==> src/rtl/pc_fetch.sv <==
`default_nettype none
// ============================================================================
//  Module   : pc_fetch
//  Purpose  : Program-counter and instruction-fetch sequencer. Holds the
//             architectural PC, runs a req/ack handshake with instruction
//             memory, presents each fetched word to decode with a valid flag,
//             and selects the next PC from the PC+4 / branch-target adders.
//  Ports    : clk_in, rst_in (async, active-high)
//             pc_plus4_in, branch_target_in, branch_taken_in - next-PC sources
//             stall_in                    - hold instruction in ISSUE
//             imem_ack_in, imem_data_in   - instruction memory response
//             pc_out, imem_req_out, imem_addr_out - PC and fetch request
//             instr_out, instr_valid_out  - instruction to decode
//             misaligned_out              - sticky misaligned-target flag
//             fetch_count_out             - retired instruction count
//  Revision : 1.0 - initial release
// ============================================================================
module pc_fetch #(
   parameter logic [31:0] RESET_VECTOR = 32'h0000_0000,
   parameter logic [31:0] NOP_INSTR    = 32'h0000_0013
) (
   input  logic        clk_in,
   input  logic        rst_in,
   input  logic [31:0] pc_plus4_in,
   input  logic [31:0] branch_target_in,
   input  logic        branch_taken_in,
   input  logic        stall_in,
   input  logic        imem_ack_in,
   input  logic [31:0] imem_data_in,
   output logic [31:0] pc_out,
   output logic        imem_req_out,
   output logic [31:0] imem_addr_out,
   output logic [31:0] instr_out,
   output logic        instr_valid_out,
   output logic        misaligned_out,
   output logic [31:0] fetch_count_out
);

   typedef enum logic [1:0] {
      S_BOOT  = 2'd0,
      S_FETCH = 2'd1,
      S_ISSUE = 2'd2,
      S_ERROR = 2'd3
   } state_t;

   state_t      state_q;
   logic [31:0] pc_q;
   logic [31:0] instr_q;
   logic [31:0] count_q;
   logic        req_q;
   logic        valid_q;
   logic        mis_q;

   logic [31:0] next_pc_d;
   logic        next_ok_d;

   // Next-PC candidate and its alignment, only acted on in ISSUE.
   always_comb begin
      next_pc_d = branch_taken_in ? branch_target_in : pc_plus4_in;
      next_ok_d = (next_pc_d[1:0] == 2'b00);
   end

   always_ff @(posedge clk_in or posedge rst_in) begin
      if (rst_in) begin
         state_q <= S_BOOT;
         pc_q    <= RESET_VECTOR;
         instr_q <= NOP_INSTR;
         count_q <= 32'd0;
         req_q   <= 1'b0;
         valid_q <= 1'b0;
         mis_q   <= 1'b0;
      end else begin
         case (state_q)
            S_BOOT: begin
               state_q <= S_FETCH;
               req_q   <= 1'b1;
            end
            S_FETCH: begin
               // Request and address stay stable until memory acknowledges.
               if (imem_ack_in) begin
                  state_q <= S_ISSUE;
                  instr_q <= imem_data_in;
                  req_q   <= 1'b0;
                  valid_q <= 1'b1;
               end
            end
            S_ISSUE: begin
               // Stall takes priority over any redirect; the branch inputs
               // are re-evaluated on the first unstalled cycle.
               if (!stall_in) begin
                  valid_q <= 1'b0;
                  instr_q <= NOP_INSTR;
                  if (next_ok_d) begin
                     state_q <= S_FETCH;
                     pc_q    <= next_pc_d;
                     count_q <= count_q + 32'd1;
                     req_q   <= 1'b1;
                  end else begin
                     state_q <= S_ERROR;
                     mis_q   <= 1'b1;
                     req_q   <= 1'b0;
                  end
               end
            end
            S_ERROR: begin
               // Terminal until reset.
               req_q   <= 1'b0;
               valid_q <= 1'b0;
               instr_q <= NOP_INSTR;
               mis_q   <= 1'b1;
            end
            default: begin
               state_q <= S_BOOT;
               req_q   <= 1'b0;
               valid_q <= 1'b0;
               instr_q <= NOP_INSTR;
            end
         endcase
      end
   end

   assign pc_out          = pc_q;
   assign imem_addr_out   = pc_q;
   assign imem_req_out    = req_q;
   assign instr_out       = instr_q;
   assign instr_valid_out = valid_q;
   assign misaligned_out  = mis_q;
   assign fetch_count_out = count_q;

endmodule
`default_nettype wire
==> config.mk <==
export PLATFORM = ihp-sg13g2
export DESIGN_NAME = pc_fetch
export DESIGN_NICKNAME = d
export VERILOG_FILES = /design/src/rtl/pc_fetch.sv
export SDC_FILE = /design/constraint.sdc
export NUM_CORES = 1
export LEC_CHECK = 0
export BUFFER_PORTS_ARGS = -buffer_cell sg13g2_buf_2
export CAP_MARGIN = 10
export CORE_AREA = 25 25 152 155
export CTS_BUF_LIST = sg13g2_buf_4
export DETAILED_ROUTE_END_ITERATION = 10
export DIE_AREA = 0 0 177 180
export PLACE_DENSITY = 0.87
export SYNTH_ARGS = -nofsm -noshare
export SYNTH_HDL_FRONTEND = slang
export SYNTH_SLANG_ARGS = --single-unit
==> constraint.sdc <==
create_clock -name clk_in -period 3.4 [get_ports clk_in]
set_clock_uncertainty 0.15 [all_clocks]
set_input_delay 0.17 -clock clk_in [delete_from_list [all_inputs] [get_ports clk_in]]
set_output_delay 0.17 -clock clk_in [all_outputs]
set_load 0.01 [all_outputs]
==> results of run 1 <==
cells by family after synthesis:
family                    count (synthesis)
and+or+nand+nor                         132
AOI/OAI and AO/OA                       101
buffers and inverters                    95
xor gates and xnor gates                 32
muxes                                     1
DFF                                     101
routing by layer:
layer   wire [µm]  global-route usage  share of wire  up-vias
Metal5          0                   0              0        -
Metal4       1080             0.00714          0.043        0
Metal3      10500               0.154           0.42      138
Metal2      13600               0.272           0.54     2194
Metal1          -                   -              -     2256
power by group:
group,switching [mW],internal [mW]
Combinational,0.149,0.188
Clock,0.257,0.193
Sequential,0.0380,1.68
Total,0.444,2.06
final cells by class:
cell class                      instances  area share
Clock buffer                           17      0.0205
Timing Repair Buffer                  368       0.325
Clock inverter                         11     0.00497
Multi-Input combinational cell        266       0.222
Sequential cell                       101       0.411
Inverter                               38      0.0172
tightest hold or removal path, stage by stage:
cell     delay, ns
buf_2         0.06
nor2b_1       0.07
a21oi_1       0.06
a21oi_1       0.07
repair_timing:
action | CTS | global route
hold endpoints to repair | 64 | 1
hold buffers | 90 | 1
resized for setup | 0 | 0
setup endpoints to repair | 0 | 0
metrics by stage:
step	setup WS, ns	std cells
floorplan	1.13	462
global placement	1.58	682
detailed placement	1.47	682
CTS	1.41	800
global route	1.21	801
finish	1.36	801
Yosys cell counts (all sizes together):
cell type	n	area share
a21o	3	0.0048
a21oi	62	0.068
a22oi	30	0.039
and2	3	0.0033
and3	5	0.0077
and4	4	0.0070
buf	57	0.056
dfrbpq	101	0.60
inv	38	0.025
mux2	1	0.0022
nand2	16	0.014
nand2b	4	0.0044
nand3	10	0.011
nand4	7	0.0092
nor2	37	0.033
nor2b	35	0.039
nor3	6	0.0066
nor4	4	0.0092
o21ai	6	0.0066
or2	1	0.0011
xnor2	22	0.039
xor2	10	0.018
path summary, 6_finish.rpt:
check | startpoint | endpoint | slack [ns] | cells after the start
max in group asynchronous | rst_in | imem_addr_out[14]$_DFFE_PP0P_ | 2.24 | 5
min in group asynchronous | rst_in | instr_out[25]$_DFFE_PP0P_ | 0.07 | 2
worst min register to register | fetch_count_out[31]$_DFFE_PP0P_ | fetch_count_out[31]$_DFFE_PP0P_ | 0.13 | 1
worst max-delay path | stall_in | imem_addr_out[18]$_DFFE_PP0P_ | 1.36 | 12
worst max register to register | state_q[0]$_DFFE_PP0P_ | imem_addr_out[18]$_DFFE_PP0P_ | 1.68 | 9
worst min-delay path | pc_plus4_in[29] | imem_addr_out[29]$_DFFE_PP0P_ | 0.03 | 4
registers in the layout, summed over array words and instances, names as in the netlist:
register and cells:
fetch_count_out 32, imem_addr_out 32, instr_out 32, state_q 2, imem_req_out 1, instr_valid_out 1
misaligned_out 1
==> flow_summary.ini, run 1 <==
[cells_and_area]
ff_latch_area_mm2 = 0.00495
drive_gt1_frac = 0.320
antenna_cells = 0
layout.nets = 893
multi_input_area_mm2 = 0.00267
final_core_util = 0.743
syn_to_final_growth_pct = 45.4
design_area_mm2 = 0.0120
n_fill_cell = 629
layout_common_cells = 232 x buf_2, 101 x dfrbpq_1, 91 x dlygate4sd3_1
layout_commonest_cell = buf_2

[die]
ioPinCount = 232
die_h_um = 180
tap_cells = 0
core-area_mm2 = 0.0162
die_area_mm2 = 0.0319
die_width_um = 177
start_util = 0.511
num_rows = 34

[clock_network]
htree_levels = 4
numCtsBuffers = 17
cts_tree = done
clockBufferDepth = 2
cts-root-buf = buf_4
clk_latency_ns = 0.29
postCtsSetupBuffers = 0
clk_pin_slew_worst_paths_ns = 0.05
cts_sinks = 101

[grt]
grt_pass1_wl_um = 37000
track_usage = 0.105
grt_max_degree = 17
antenna_found_initial = 0
gr-total-overflow = 0
first_global_vias = 4688

[pwr]
power.leakage_nw = 376
power_mw = 2.50
vdd_drop_max_uv = 2530
power.density_mw_per_mm2 = 208

[setup_path]
cp_num_buf_inv = 7
critPathMostFrequentCell = buf_1
critical_path_class = in2reg
cp_cell_sequence = dlygate4sd3_1 -> buf_2 -> nor2_1 -> a21oi_1 -> nor2_2 -> buf_2 -> buf_1 -> buf_1 -> buf_1 -> buf_1 -> nor2_1 -> a21oi_1
worstPathMaxFanout = 8
slowest_stage = dlygate4sd3_1
slowest_delay_ns = 0.38
cp.required_ns = 3.42
crit_family = buffers and inverters
cp-start-kind = input pin
critPathArrivalTime_ns = 2.06
worstSetupEndpointType = flip-flop

[drt]
dr.pass1.iters = 5
drt_iter0_drc = 373
drt-total-wl_um = 25200
route.detailed.drc = 0
vias_per_cell = 5.73
via_count = 4588
wire_per_inst_um = 31.5
ant_nets = 0

[placed_design]
place_area_mm2 = 0.0103
gp_congestion = 0.616
io_buffers = 231
dp.final_hpwl_um = 17600

[synthesis]
synth_comb_area_leader = simple AND/OR/NAND/NOR gates
avgSynthCellArea_um2 = 17.9
synth.cell_area_mm2 = 0.00829
ys_warn_count = 1
synth-compound-area-share = 0.119
synthesis.nets = 563
synth-xor-area-share = 0.0560
yosys.area_share.simple = 0.145
muxShareOfSynthArea = 0.00219
ys_ff_latch = 101
ys_seq_area_frac = 0.597
synthDistinctLibCells = 29
syn_inst = 462

[sta]
setup_viol = 0
finalCriticalPeriod_ns = 2.04
tightest_slew_ns = 0.352
fin_crit_sh = 0.601
whs_ns = 0.0262
rsz0062_at_grt = false
drv_slew = 0
fin_setup_tns_ns = 0
fmax_ghz = 0.490
hold_violations = 0
drv_fanout = 1
slew_headroom = 0.860

[flow_run]
drv_cap = 0

[run_status]
violations = max-fanout violations
outcome = finished with violations

[hold_path]
min_path_type = in2reg
(Power assumes the default switching activity.)
==> run 2, diff against run 1 <==
Settings changed: CORE_AREA 25 25 152 155 to 25 25 164 167, DIE_AREA 0 0 177 180 to 0 0 189 192, PLACE_DENSITY 0.87 to 0.78.
Clock period 3.4 ns to 1.7 ns, I/O delays scaled along.
==> run 2 against run 1 <==
  * The flow still finishes with violations (max-fanout violations)
  * Utilization is 11 points lower
  * Worst hold slack better by 0.013 ns
  * Final area is 1.7% higher
  * Sequential share of layout area is 0.70 points lower
  * Worst setup slack worse by 1.2 ns
  * Register-to-register slack worse by 1.5 ns
  * Final cell count is 2.1% higher
  * Critical path type unchanged
  * Highest routed layer is now Metal5
==> flow_summary.ini, run 2 (synthesized netlist as in run 1, its figures left out) <==
[sta]
drv_fanout = 1
hold_violations = 0
tightest_slew_ns = 0.349
fmax_ghz = 0.652
setup_viol = 0
fin_setup_tns_ns = 0
finalCriticalPeriod_ns = 1.53
drv_slew = 0
fin_crit_sh = 0.902
slew_headroom = 0.861
rsz0062_at_grt = false

[cells_and_area]
layout_commonest_cell = buf_2
antenna_cells = 0
design_area_mm2 = 0.0123
final_core_util = 0.634
drive_gt1_frac = 0.320
stdcell_count = 818
syn_to_final_growth_pct = 47.9
n_fill_cell = 908
layout_common_cells = 235 x buf_2, 101 x dfrbpq_1, 96 x dlygate4sd3_1
layout.nets = 910

[grt]
grt_max_degree = 17
first_global_vias = 4663
gr-total-overflow = 0
antenna_found_initial = 0
grt_pass1_wl_um = 36000
track_usage = 0.0898

[drt]
dr_wl_metal3_um = 10000
drt-total-wl_um = 24400
dr.pass1.iters = 5
vias_per_cell = 5.52
drt_iter0_drc = 374
ant_nets = 0
wire_per_inst_um = 29.9
via_count = 4513
wl_metal2_um = 13200
wl_metal4_um = 1120
route.detailed.drc = 0

[pwr]
vdd_drop_max_uv = 3280
power.leakage_nw = 550
power.density_mw_per_mm2 = 408
power_mw = 5.00

[die]
die_width_um = 189
die_area_mm2 = 0.0363
tap_cells = 0
core-area_mm2 = 0.0193
start_util = 0.429
ioPinCount = 232
num_rows = 37
die_h_um = 192

[setup_path]
cp_num_buf_inv = 7
slowest_delay_ns = 0.40
worstSetupEndpointType = flip-flop
critPathMostFrequentCell = buf_1
cp-start-kind = input pin
worstPathMaxFanout = 8
slowest_stage = dlygate4sd3_1
cp_cell_sequence = buf_2 -> buf_1 -> buf_1 -> buf_1 -> buf_1 -> buf_1 -> nor2b_1 -> a21oi_1 -> dlygate4sd3_1 -> a21oi_1
critPathArrivalTime_ns = 1.56
critical_path_class = in2reg
cp.required_ns = 1.73
crit_family = buffers and inverters

[clock_network]
clk_latency_ns = 0.29
htree_levels = 4
cts_sinks = 101
clockBufferDepth = 2
postCtsSetupBuffers = 0
cts_tree = done
numCtsBuffers = 17
cts-root-buf = buf_4
clk_pin_slew_worst_paths_ns = 0.05

[hold_path]
min_path_type = in2async

[placed_design]
dp.final_hpwl_um = 18000
gp_congestion = 0.602
io_buffers = 231
dp_cells = 694
place_area_mm2 = 0.0104

[run_status]
violations = max-fanout violations
outcome = finished with violations

[flow_run]
drv_cap = 0
[run 2: worst paths after layout]
check	from	to	slack [ns]	cells past startpoint
max	branch_taken_in	imem_addr_out[22]$_DFFE_PP0P_	0.17	10
min	rst_in	instr_out[25]$_DFFE_PP0P_	0.04	3
max reg2reg	fetch_count_out[0]$_DFFE_PP0P_	fetch_count_out[31]$_DFFE_PP0P_	0.21	6
min reg2reg	imem_addr_out[1]$_DFFE_PP0P_	imem_addr_out[1]$_DFFE_PP0P_	0.14	1
max in group asynchronous	rst_in	imem_addr_out[10]$_DFFE_PP0P_	0.98	4
min in group clk_in	pc_plus4_in[1]	state_q[1]$_DFFE_PP0P_	0.04	5
[run 2: power by group]
group	switching [mW]	internal [mW]
clock	0.512	0.386
combinational	0.288	0.387
sequential	0.0758	3.35
[run 2: repair_timing]
action	in CTS	in global routing
endpoints found under the hold margin	66	0
resized for setup	0	0
hold buffers	96	0
[run 2: per-stage QoR]
stage,setup WS (ns),hold slack (ns)
global route,0.0232,0.0313
finish,0.166,0.0389
detailed placement,0.212,0.0977
CTS,0.200,0.0119
global placement,0.288,0.0872
floorplan,0.374,0.0163
[run 2: worst min-delay path, delay by kind of cell]
kind,cells,cell delay (ns)
buf+inv,3,0.27
[run 2: final cells by class]
class	instances	area [µm²]	area share
multi-input cells	266	2670	0.218
repair buffers	385	4120	0.336
inverters	38	209	0.0170
clock buffers	17	247	0.0201
clock inverters	11	59.9	0.00488
flip-flops and latches	101	4950	0.404
[run 2: layer usage]
layer / GRT usage / share of wire
Metal4: 0.00906 / 0.046
Metal2: 0.236 / 0.54
Metal3: 0.129 / 0.41
Metal5: 0 / 0.00016
